==> config.mk <==
export PLATFORM = ihp-sg13g2
export DESIGN_NAME = wb_master_cmd
export DESIGN_NICKNAME = d
export VERILOG_FILES = /design/src/rtl/wb_master_cmd.sv
export SDC_FILE = /design/constraint.sdc
export NUM_CORES = 1
export LEC_CHECK = 0
export ABC_CLOCK_PERIOD_IN_PS = 2750
export BUFFER_PORTS_ARGS = -buffer_cell sg13g2_buf_2
export CAP_MARGIN = 20
export CORE_MARGIN = 20
export CORE_UTILIZATION = 35
export DETAILED_ROUTE_END_ITERATION = 8
export SYNTH_ARGS = -nofsm -noshare
export SYNTH_HDL_FRONTEND = slang
export SYNTH_SLANG_ARGS = --single-unit
==> constraint.sdc <==
create_clock -name clk_i -period 2.75 [get_ports clk_i]
set_clock_uncertainty 0.05 [all_clocks]
set_input_delay 0.1375 -clock clk_i [delete_from_list [all_inputs] [get_ports clk_i]]
set_output_delay 0.1375 -clock clk_i [all_outputs]
set_load 0.01 [all_outputs]
==> src/rtl/wb_master_cmd.sv <==
// wb_master_cmd: one-shot command to single Wishbone B4 pipelined transaction with bounded retry; optional timeout under WBM_TIMEOUT_EN
module wb_master_cmd #(
   parameter int ADDR_W         = 32,
   parameter int MAX_RETRY      = 3,
   parameter int TIMEOUT_CYCLES = 255
) (
   input  logic              clk_i,
   input  logic              rst_i,
   input  logic              cmd_req_i,
   input  logic              cmd_we_i,
   input  logic [ADDR_W-1:0] cmd_adr_i,
   input  logic [31:0]       cmd_dat_i,
   input  logic [3:0]        cmd_sel_i,
   output logic              busy_o,
   output logic              done_o,
   output logic [1:0]        status_o,
   output logic [31:0]       rdata_o,
   output logic              wb_cyc_o,
   output logic              wb_stb_o,
   output logic              wb_we_o,
   output logic [ADDR_W-1:0] wb_adr_o,
   output logic [3:0]        wb_sel_o,
   output logic [31:0]       wb_dat_o,
   input  logic              wb_ack_i,
   input  logic              wb_err_i,
   input  logic              wb_rty_i,
   input  logic              wb_stall_i,
   input  logic [31:0]       wb_dat_i
);
   typedef enum logic [2:0] {IDLE, REQ, WAIT, GAP, DONE} state_t;
   localparam logic [3:0] MAX_R = 4'(MAX_RETRY);
   state_t state;
   logic [3:0] rty_cnt;
   logic act, take, resp, retry, fin, tmo_hit;
   logic [1:0] fin_st;
   // response decode: err > rty > ack, timeout only when nothing answered
   always_comb begin
      act    = state == REQ || state == WAIT;
      take   = state == WAIT || (state == REQ && !wb_stall_i);
      resp   = take && (wb_err_i || wb_rty_i || wb_ack_i);
      retry  = take && !wb_err_i && wb_rty_i && rty_cnt != MAX_R;
      fin    = act && !retry && (resp || tmo_hit);
      fin_st = !resp ? 2'b11 : wb_err_i ? 2'b01 : wb_rty_i ? 2'b10 : 2'b00;
   end
`ifdef WBM_TIMEOUT_EN
   localparam int TW = $clog2(TIMEOUT_CYCLES + 1);
   localparam logic [TW-1:0] TMO_LAST = TW'(TIMEOUT_CYCLES - 1);
   logic [TW-1:0] tmo_cnt;
   // cycles of cyc=1 since the latest REQ entry
   always_ff @(posedge clk_i or posedge rst_i)
      if (rst_i) tmo_cnt <= '0;
      else if (!act) tmo_cnt <= '0;
      else tmo_cnt <= tmo_cnt + 1'b1;
   assign tmo_hit = act && tmo_cnt == TMO_LAST;
`else
   logic unused_tmo;
   assign unused_tmo = ^TIMEOUT_CYCLES;
   assign tmo_hit = 1'b0;
`endif
   // transaction FSM with registered bus and handshake outputs
   always_ff @(posedge clk_i or posedge rst_i)
      if (rst_i) begin
         state    <= IDLE;
         rty_cnt  <= '0;
         busy_o   <= 1'b0;
         done_o   <= 1'b0;
         status_o <= 2'b00;
         rdata_o  <= '0;
         wb_cyc_o <= 1'b0;
         wb_stb_o <= 1'b0;
         wb_we_o  <= 1'b0;
         wb_adr_o <= '0;
         wb_sel_o <= '0;
         wb_dat_o <= '0;
      end else begin
         done_o <= 1'b0;
         case (state)
            IDLE: if (cmd_req_i) begin
               wb_we_o  <= cmd_we_i;
               wb_adr_o <= cmd_adr_i;
               wb_dat_o <= cmd_dat_i;
               wb_sel_o <= cmd_sel_i;
               wb_cyc_o <= 1'b1;
               wb_stb_o <= 1'b1;
               busy_o   <= 1'b1;
               state    <= REQ;
            end
            REQ, WAIT: if (fin) begin
               if (resp && !wb_err_i && !wb_rty_i && !wb_we_o) rdata_o <= wb_dat_i;
               status_o <= fin_st;
               wb_cyc_o <= 1'b0;
               wb_stb_o <= 1'b0;
               busy_o   <= 1'b0;
               done_o   <= 1'b1;
               rty_cnt  <= '0;
               state    <= DONE;
            end else if (retry) begin
               rty_cnt  <= rty_cnt + 4'd1;
               wb_cyc_o <= 1'b0;
               wb_stb_o <= 1'b0;
               state    <= GAP;
            end else if (state == REQ && !wb_stall_i) begin
               wb_stb_o <= 1'b0;
               state    <= WAIT;
            end
            GAP: begin
               wb_cyc_o <= 1'b1;
               wb_stb_o <= 1'b1;
               state    <= REQ;
            end
            default: state <= IDLE;
         endcase
      end
endmodule
* Yosys cells after proc, flatten, opt, wreduce, memory -nomap -nowiden
Index checks and enable logic that the tools add are counted.
** Word-level totals
- Bits in registers :: 114
- Bits of input ports :: 108
- Word-level logic and storage cells :: 75
** Cells by class
- Add/subtract/negate cells :: 1
- Equal/unequal tests :: 8
- Mux-type cells :: 22
- Reductions and logical operators :: 32
** Operator list (number)
- two-way mux 3 bit :: 4
- AND reduction 3 bit :: 4
- logical AND 1 bit :: 10
- two-way mux 1 bit :: 9
- case mux 3 bit (3 select lines) :: 1
- two-way mux 4 bit :: 2
- AND reduction 2 bit :: 4
- == test 3 x 2 -> 1 bit, second input constant :: 2
- two-way mux 2 bit :: 3
- case mux 1 bit (3 select lines) :: 2
- logical NOT 1 bit :: 5
- adder 4 x 1 -> 4 bit, second input constant :: 1
- logical OR 1 bit :: 4
- != test 2 bit, second input constant :: 2
- != test 4 x 2 -> 1 bit, second input constant :: 1
- != test 4 bit, second input constant :: 1
- nonzero test 2 bit :: 2
- == test 3 x 1 -> 1 bit, second input constant :: 1
- logical NOT 3 bit :: 1
- != test 3 bit, second input constant :: 1
- nonzero test 3 bit :: 1
- case mux 1 bit (2 select lines) :: 1
- OR reduction 2 bit :: 1

* Longest topological paths before layout
Gate-level depths: netlist (run 1).
- Depth after elaboration :: 11
- Gate-level depth with buffers :: 5
- Gate-level depth less buffers :: 5

* Least setup slack after synthesis (run 1)
No wires, ideal clock.
- Kind :: register -> register
- Start point :: reg state[1]
- End point :: reg rdata_o[0]
- Library setup time :: 122 ps
- Arrival :: 1107 ps
- Setup slack :: 1471 ps
- Stages on the path, launching flop included :: 6
- Buffers on the path :: 1
- Period minus slack after synthesis :: 1279 ps
- Cells stage by stage :: dfrbpq_1 > nor2b_2 > a22oi_1 > nor4_2 > buf_8 > mux2_1
** On the way
- Word-level cells in the longest chain between the ends :: 10
- Elaborated cells between the ends (all ways) :: 17
- Classes of those cells :: eq/ne: 2; reduce/logical: 15
** Ends and longest elaborated chain
- start, declared :: RTL line 32 : state_t state;
- start signal, assigned :: RTL line 63 : state <= IDLE;
- start signal, assigned :: RTL line 86 : state <= REQ;
- start signal, assigned :: RTL line 96 : state <= DONE;
- == test 3 x 1 -> 1 bit :: RTL line 38, 39, 77
- logical AND 1 bit :: RTL line 39 : take = state == WAIT || (state == REQ && !wb_stall_i);
- logical OR 1 bit :: RTL line 39
- logical AND 1 bit (3 in a row) :: RTL line 41 : retry = take && !wb_err_i && wb_rty_i && rty_cnt != MAX_R;
- logical NOT 1 bit :: RTL line 42 : fin = act && !retry && (resp || tmo_hit);
- logical AND 1 bit (2 in a row) :: RTL line 42
- AND reduction 3 bit (no source line) (*)
- end signal, assigned :: RTL line 89 : if (resp && !wb_err_i && !wb_rty_i && !wb_we_o) rdata_o <= wb_dat_i;
- end, declared :: RTL line 17 : output logic [31:0] rdata_o,
Mark *: on every way between the ends. The rest lies on a longest branch, timed or not.
A chain may end at the register's enable or synchronous reset.

* Final worst setup path (run 1)
- Start point :: reg state[1]
- End point :: reg rdata_o[27]
Same word-level chain as after synthesis.

==> metrics.csv, run 1 <==
metric;value;unit
WP buf/inv;2;
max-slew violation count;0;
CTS tree;built;
switching part of the total power;21.48;%
tap cells;0;
clock transition at the registers of the reported paths;0.02;ns
DRT Pass-1 Iters;4;
unrepaired setup endpoints after global routing;no;
Setup WS pre-CTS;0.9759;ns
total core area;22430;µm²
CTS Root Cell;buf_8;
row cnt;39;
starting density of the core;36.35;%
cts bufs inserted;49;
f_max;0.5670;GHz
initial antenna violation count;0;
clock latency on the worst-skew pair;0.36;ns
vias in the first global route;3982;
P per Cell Area;572.6;nW/µm²
Routability Congestion;0.5751;
post-synthesis cell count;292;
max-fanout violation count;1;
Ports;215;
Tot Pwr;7736;µW
Flop pwr share;46.6;%
Critical Path Source Type;flop;
Die X;192.6;µm
syn_area_per_cell;27.92;µm²
Seq cells post-synth;114;
total grt overflow;0;
Overall Global Routing Usage;7.751;%
Yosys warning count;1;
Metal2 Wirelength;12380;µm
drt total wl;21950;µm
die height;192.6;µm
# Max-Cap Violations;0;
register area share after synthesis;68.49;%
synth top area cells;dfrbpq_1 68%, mux2_1 22%, o21ai_1 1.2%;
Max IR drop VDD;6.371;mV
CP Class;flop to flop;
final std cells w/o fill;697;
syn_nets;400;
WL/cell;31.49;µm
number of vias per cell;5.293;
worst setup margin;0.9865;ns
Crit Path Max Fanout;8;
antenna viol nets, final;0;
Worst Max-Slew Pin Slew;0.4145;ns
worst relative slew slack;83.47;%
first-pass GRT wire length;31200;µm
Worst Hold Class;input port to flop;
Yosys cell types;22;
die area;37110;µm²
Gate power share;22.4;%
Layout Area Growth over Synthesis;65.69;%
Synth area leader;dfrbpq_1;
Final HPWL DP;15070;µm
status;finished with violations;
worst path arrival time;1.96;ns
initial DRC count;191;
CP max stage delay;0.32;ns
clock sink count;114;
fin area;13510;µm²
net switching power;1662;µW
static leakage;0.7100;µW
clk buf depth;3;
minimum clock period;1.764;ns
# port buffers;214;
CP max-delay cell;nor4_2;
vias;3689;
largest net degree at the start of global routing;17;
ratio of cells with drive above 1 in the final layout;38.31;%
clock share of power;31.0;%
Final nets;793;
Fin Setup TNS;0;ns
CP cell instances;nor2b_2 > a22oi_1 > nor4_2 > buf_2 > buf_1 > mux2_1;
final hold violations;0;
final worst-path cycle share;64.13;%
post-synth top area share;68.49;%
H-tree levels;5;
Metal4 WL post-DR;363;µm
Post-Place Cells;529;
drt drc;0;
Metal3 Wirelength;9204;µm
Cell Area, Placed;10220;µm²
final setup vio count;0;
Int Pwr;6073;µW
Mapped Area;8154;µm²
Resized cells post-CTS;0;
number of diodes;0;
CP delay by family, top;simple AND/OR/NAND/NOR gates;
failing checks;max-fanout violations;
required time of the critical path;2.94;ns
Crit. End Element;flop;
## layer usage
layer	global-route usage [%]	part of all wire, %
Metal2	20.41	56
Metal3	11.59	42
Metal4	0	1.7
Metal5	0	0
## cell type report
type / instances / area, µm²
timing repair buffer: 354 / 3912
multi-input combinational: 156 / 2379
sequential: 114 / 5585
clock inverter: 14 / 76.20
clock buffer: 49 / 1504
fill: 1035 / 8921
inverter: 10 / 54.43
## worst min-delay path, stage by stage
cell	delay, ns
buf_2	0.06
nor2b_1	0.09
a21oi_1	0.06
a21oi_1	0.07
## registers in the layout, indices dropped and copies added (netlist names), 2 cells and up
signal and cells:
status_o 2, wb_sel_o 4, rty_cnt 4, wb_adr_o 32
state 3, wb_dat_o 32, rdata_o 32
## cell usage after synthesis
library cell and n:
a21o_1 4, nand4_1 1, dfrbpq_1 114, nor4_2 1, inv_1 10, nand3_1 3
nand3b_1 3, a21oi_1 9, and2_1 2, nor3_1 2, nand2b_1 4, a22oi_1 2
nor2b_2 2, nand2_1 2, or3_1 1, or4_1 1, buf_1 9, nor2_1 5
o21ai_1 11, buf_8 3, mux2_1 101, nor2b_1 2
## kinds of logic (layout without fill, tap and decap cells)
family	after synthesis	in the layout	synth area share (%)
flops	114	114	68.49
simple gates	29	29	3.583
mux	101	101	22.47
buf+inv	22	427	2.336
compound gates	26	26	3.114
## through the flow
step	hold WS, ns	utilization (%)
after floorplan	0.2166	-
after global placement	0.2343	45.54
after detailed placement	0.2414	45.54
after CTS	0.01893	60.23
after global routing	0.04678	60.23
final	0.04432	60.23
## timing repair
action | CTS | global route
hold buffers | 105 | 0
endpoints found under the hold margin | 104 | 0
setup buffers | 0 | 0
## power groups by stage
stage               combinational (µW)  sequential [µW]  clock, µW
global route                      1860             3670       2520
detailed placement                1620             3610          0
finish                            1730             3600       2400
floorplan                          665             3730          0
CTS                               1740             3610       2430
global placement                  1610             3600          0
## final timing paths
path,startpoint,end,slack [ns],cells past startpoint
min in group asynchronous,rst_i,rdata_o[13],0.13,2
setup reg to reg,state[1],rdata_o[27],0.99,6
hold reg to reg,busy_o,busy_o,0.24,2
max in group asynchronous,rst_i,wb_dat_o[9],1.80,5
hold / removal,cmd_req_i,state[0],0.04,4
setup / recovery,state[1],rdata_o[27],0.99,6
## placed cells by master (no fill, tap or decap), types with 2 or more instances in the layout
cell and n:
inv_1 24, nand2_1 2, a22oi_1 2, o21ai_1 11, nor2b_1 2, buf_1 34, buf_8 33, and2_1 2
nand3_1 3, nor3_1 2, mux2_1 101, dlygate4sd3_1 105, a21oi_1 9, dfrbpq_1 114, a21o_1 4, nand2b_1 4
buf_16 16, nand3b_1 3, nor2_1 5, nor2b_2 2, buf_2 215
(Power assumes the default switching activity.)
==> run 2: changes to the inputs <==
ABC_CLOCK_PERIOD_IN_PS = 1650   (was 2750)
clock period = 1.65 ns   (was 2.75 ns; I/O delays follow)
==> metrics.csv, run 2 (synthesis gave the netlist of run 1 again) <==
metric;value;unit;change
clock latency on the worst-skew pair;0.36;ns;about the same
initial antenna violation count;0;;unchanged
Gate power share;22.4;%;about the same
tap cells;0;;unchanged
final setup vio count;0;;unchanged
final hold violations;0;;unchanged
most frequent cell on the critical path;buf_1;;
Final nets;803;;+1.3%
Crit. End Element;flop;;
r2r setup slk;0.11;ns;-0.88 ns
Critical Path Source Type;flop;;
commonest non-fill, non-tap cell in the layout;buf_2;;
unrepaired setup endpoints after global routing;no;;
net switching power;2788;µW;+68%
Metal3 Wirelength;8767;µm;-4.7%
Metal2 Wirelength;12630;µm;+2.0%
H-tree levels;5;;unchanged
cts bufs inserted;49;;unchanged
CP max stage delay;0.38;ns;+0.06 ns
CTS Root Cell;buf_8;;
starting density of the core;36.35;%;unchanged
max-slew violation count;0;;unchanged
WL/cell;30.99;µm;-1.6%
static leakage;0.7057;µW;-0.60%
worst r2r src;state[1];;
Worst Max-Slew Pin Slew;0.2489;ns;-0.1656 ns
status;finished with violations;;
# port buffers;214;;unchanged
CP delay by family, top;buffers and inverters;;
hold-critical path depth;3;;-1
worst relative slew slack;90.07;%;+6.6 points
Int Pwr;10140;µW;+67%
Max IR drop VDD;15.12;mV;+140%
vias in the first global route;4125;;+3.6%
first-pass GRT wire length;31550;µm;+1.1%
Crit Path Max Fanout;6;;-2
Reg2Reg Depth;7;;+1
hold_sp;wb_dat_i[9];;
clock sink count;114;;unchanged
DRT Pass-1 Iters;4;;unchanged
Hold EP;rdata_o[9];;
required time of the critical path;1.84;ns;-1.10 ns
clock transition at the registers of the reported paths;0.02;ns;about the same
P per Cell Area;946.5;nW/µm²;+65%
Worst Hold Class;input port to flop;;
clk buf depth;3;;unchanged
worst path arrival time;1.74;ns;-0.22 ns
Resized cells post-CTS;0;;unchanged
Ports;215;;unchanged
Routability Congestion;0.5448;;-5.3%
max-fanout violation count;1;;unchanged
CP max-delay cell;dlygate4sd3_1;;
CP Class;flop to flop;;
Layout Area Growth over Synthesis;67.49;%;
largest registers;rdata_o x32, wb_adr_o x32, wb_dat_o x32;;
f_max;0.6486;GHz;+14%
failing checks;max-fanout violations;;
drt total wl;21910;µm;-0.20%
Setup WS pre-CTS;0.2058;ns;-0.7701 ns
RR Endpoint;wb_stb_o;;
total grt overflow;0;;unchanged
Flop pwr share;46.6;%;about the same
Overall Global Routing Usage;7.796;%;+0.045 points
uppermost layer routed;Metal4;;
vias;3793;;+2.8%
buffer count from post-CTS setup fixing;0;;unchanged
die area;37110;µm²;unchanged
initial DRC count;153;;-20%
# Max-Cap Violations;0;;unchanged
ratio of cells with drive above 1 in the final layout;38.47;%;+0.17 points
antenna viol nets, final;0;;unchanged
switching part of the total power;21.57;%;+0.089 points
number of vias per cell;5.365;;+1.4%
Final HPWL DP;15070;µm;about the same
CP cell instances;nor2b_2 > a22oi_1 > buf_1 > buf_1 > nor2_1 > o21ai_1 > dlygate4sd3_1;;
most frequent cells in the layout;217 x buf_2, 114 x dfrbpq_1, 109 x dlygate4sd3_1;;
WP buf/inv;3;;+1
Metal4 WL post-DR;516;µm;+42%
die height;192.6;µm;unchanged
Cell Area, Placed;10300;µm²;+0.80%
largest net degree at the start of global routing;17;;unchanged
total core area;22430;µm²;unchanged
minimum clock period;1.542;ns;-0.2218 ns
worst setup margin;0.1083;ns;-0.8782 ns
final worst-path cycle share;93.44;%;+29 points
row cnt;39;;unchanged
fin area;13660;µm²;+1.1%
drt drc;0;;unchanged
Die X;192.6;µm;unchanged
Fin Setup TNS;0;ns;unchanged
CTS tree;built;;
number of diodes;0;;unchanged
clock share of power;31.0;%;about the same
run 2: cell types whose count changed in the layout (fill, tap and decap cells not counted), sizes merged:
cell	delta
dlygate4sd3	+4
buf	+6
run 2: worst min-delay path, stage by stage:
cell	delay, ns
dlygate4sd3_1	0.34
buf_2	0.07
mux2_1	0.08
run 2: worst max-delay path by stage:
stage                   from           to  slack, ns  cells after the start
finish              state[1]     wb_stb_o       0.11                      7
global route        state[1]     wb_stb_o       0.04                      7
CTS                 state[1]     wb_stb_o       0.13                      7
detailed placement  state[1]  rdata_o[18]       0.21                      6
global placement    state[1]  rdata_o[15]       0.30                      6
floorplan              rst_i       busy_o       0.31                      1
run 2: stage by stage:
step	total power [µW]	cells	utilization, %	hold WS (ns)
6_report	12930	707	60.88	0.2243
5_1_grt	13460	707	60.88	0.2052
4_1_cts	12950	707	60.88	0.2009
3_5_place_dp	8737	535	45.90	0.2227
3_3_place_gp	8689	535	45.90	0.2233
2_1_floorplan	7303	292	-	0.1616
run 2: layout make-up:
type                       instances  area, µm²
fill                            1026       8774
clock inverter                    14      76.20
inverter                          10      56.25
sequential                       114       5585
clock buffer                      49       1504
timing repair buffer             364       4057
multi-input combinational        156       2379
run 2: power groups by stage:
stage	logic, µW	clock network, µW	registers, µW
finish	2900	4010	6020
detailed placement	2730	0	6010
global route	3130	4200	6120
floorplan	1110	0	6200
global placement	2690	0	6000
CTS	2910	4040	6010
run 2: metal layers:
metal / GRT usage [%] / up-vias
Metal4: 0.2545 / 0
Metal5: 0 / -
Metal3: 11.15 / 56
Metal1: - / 1951
Metal2: 20.93 / 1786
run 2: what timing repair did:
action / in CTS / in global routing
setup endpoints to repair: 0 / 0
hold endpoints to repair: 113 / 0
hold buffers: 109 / 0
==> run 3: changes to the inputs <==
CORE_UTILIZATION = 45   (was 35)
PLACE_DENSITY = 0.77   (was unset)
==> metrics.csv, run 3 (synthesis gave the netlist of run 1 again) <==
metric;value;unit;change
Critical Path Source Type;flop;;
initial antenna violation count;0;;unchanged
Seq. cell area;5585;µm²;unchanged
vias;3920;;+3.3%
f_max;0.6386;GHz;-1.5%
commonest non-fill, non-tap cell in the layout;buf_2;;
largest net degree at the start of global routing;17;;unchanged
Layout Area Growth over Synthesis;58.92;%;
number of vias per cell;5.576;;+3.9%
static leakage;0.4123;µW;-42%
Worst Max-Slew Pin Slew;0.2715;ns;+0.02257 ns
WP buf/inv;3;;unchanged
initial DRC count;265;;+73%
antenna viol nets, final;0;;unchanged
Crit Path Max Fanout;7;;+1
r2r setup slk;0.08;ns;-0.02 ns
max-fanout violation count;1;;unchanged
# Max-Cap Violations;0;;unchanged
CP cell instances;nor2b_2 > a22oi_1 > buf_1 > buf_1 > nor2_1 > o21ai_1 > dlygate4sd3_1;;
die height;174.6;µm;-9.4%
clock sink count;114;;unchanged
row cnt;34;;-13%
status;finished with violations;;
Routability Congestion;0.5970;;+9.6%
CP max stage delay;0.39;ns;about the same
most frequent cells in the layout;218 x buf_2, 114 x dfrbpq_1, 110 x dlygate4sd3_1;;
Max IR drop VDD;6.167;mV;-59%
max-slew violation count;0;;unchanged
final worst-path cycle share;94.90;%;+1.5 points
multi-input logic area;2379;µm²;unchanged
final setup vio count;0;;unchanged
buffer count from post-CTS setup fixing;0;;unchanged
drt total wl;23920;µm;+9.2%
final hold violations;0;;unchanged
WL/cell;34.02;µm;+9.8%
vias in the first global route;4081;;-1.1%
number of diodes;0;;unchanged
worst setup margin;0.08418;ns;-0.02413 ns
FILL cells;624;;-39%
DRT Pass-1 Iters;4;;unchanged
CP max-delay cell;dlygate4sd3_1;;
Final nets;799;;-0.50%
clk buf depth;3;;unchanged
starting density of the core;47.21;%;+11 points
H-tree levels;5;;unchanged
Tot Pwr;11400;µW;-12%
worst path arrival time;1.81;ns;+0.07 ns
Worst Hold Class;input port to flop;;
failing checks;max-fanout violations;;
cts hold-fix bufs;110;;+0.92%
Fin Setup TNS;0;ns;unchanged
required time of the critical path;1.89;ns;+0.05 ns
Ports;215;;unchanged
minimum clock period;1.566;ns;+0.02413 ns
first-pass GRT wire length;34340;µm;+8.9%
total core area;17270;µm²;-23%
tap cells;0;;unchanged
CTS tree;built;;
largest registers;rdata_o x32, wb_adr_o x32, wb_dat_o x32;;
unrepaired setup endpoints after global routing;no;;
Resized cells post-CTS;0;;unchanged
worst relative slew slack;89.17;%;-0.90 points
CP Class;flop to flop;;
most frequent cell on the critical path;buf_1;;
Die X;174.6;µm;-9.4%
die area;30490;µm²;-18%
Final HPWL DP;15280;µm;+1.4%
# port buffers;214;;unchanged
clock transition at the registers of the reported paths;0.04;ns;+0.02 ns
CP delay by family, top;buffers and inverters;;
Overall Global Routing Usage;10.33;%;+2.5 points
drt drc;0;;unchanged
CTS Root Cell;buf_4;;
Setup WS pre-CTS;0.2901;ns;+0.08426 ns
Crit. End Element;flop;;
clock latency on the worst-skew pair;0.41;ns;+0.05 ns
P per Cell Area;879.7;nW/µm²;-7.1%
cts bufs inserted;49;;unchanged
total grt overflow;0;;unchanged
ratio of cells with drive above 1 in the final layout;38.55;%;+0.077 points
## run 3: through the flow
step | utilization [%] | instances | instance area (µm²) | hold WS (ns)
floorplan | - | 292 | 8156 | 0.1616
global placement | 59.22 | 530 | 10230 | 0.2221
detailed placement | 59.22 | 530 | 10230 | 0.2219
CTS | 75.02 | 703 | 12960 | 0.1496
global route | 75.02 | 703 | 12960 | 0.1399
finish | 75.02 | 703 | 12960 | 0.1650
## run 3: worst register-to-register path: cells and delay by family (launching register included)
kind | cells | stage delay [ns]
and+or+nand+nor | 2 | 0.29
buffers and inverters | 3 | 0.68
DFF | 1 | 0.23
AOI/OAI and AO/OA | 2 | 0.20
## run 3: cell type report
class | count | area share [%]
inverter | 10 | 0.4341
sequential | 114 | 43.10
clock buffer | 49 | 6.609
clock inverter | 14 | 0.5881
multi-input combinational | 156 | 18.36
timing repair buffer | 360 | 30.92
## run 3: path summary, 6_finish.rpt
check | startpoint | end | depth (start not counted)
max in group asynchronous | rst_i | rdata_o[3] | 5
max | state[0] | wb_stb_o | 7
min reg2reg | busy_o | busy_o | 2
min in group asynchronous | rst_i | done_o | 3
max reg2reg | state[0] | wb_stb_o | 7
min | wb_dat_i[8] | rdata_o[8] | 3
## run 3: power by group
group          switching [µW]  total, µW  internal (µW)
combinational            1300       3010           1710
sequential                498       6030           5540
clock                     892       2350           1460
## run 3: metal layers
metal	share of wire, %	vias up	global-route usage, %	wire, µm
Metal3	41	111	14.84	9707
Metal5	0.31	-	0	75
Metal2	55	1860	27.38	13210
Metal4	3.9	7	0.6930	927
Metal1	-	1942	-	-
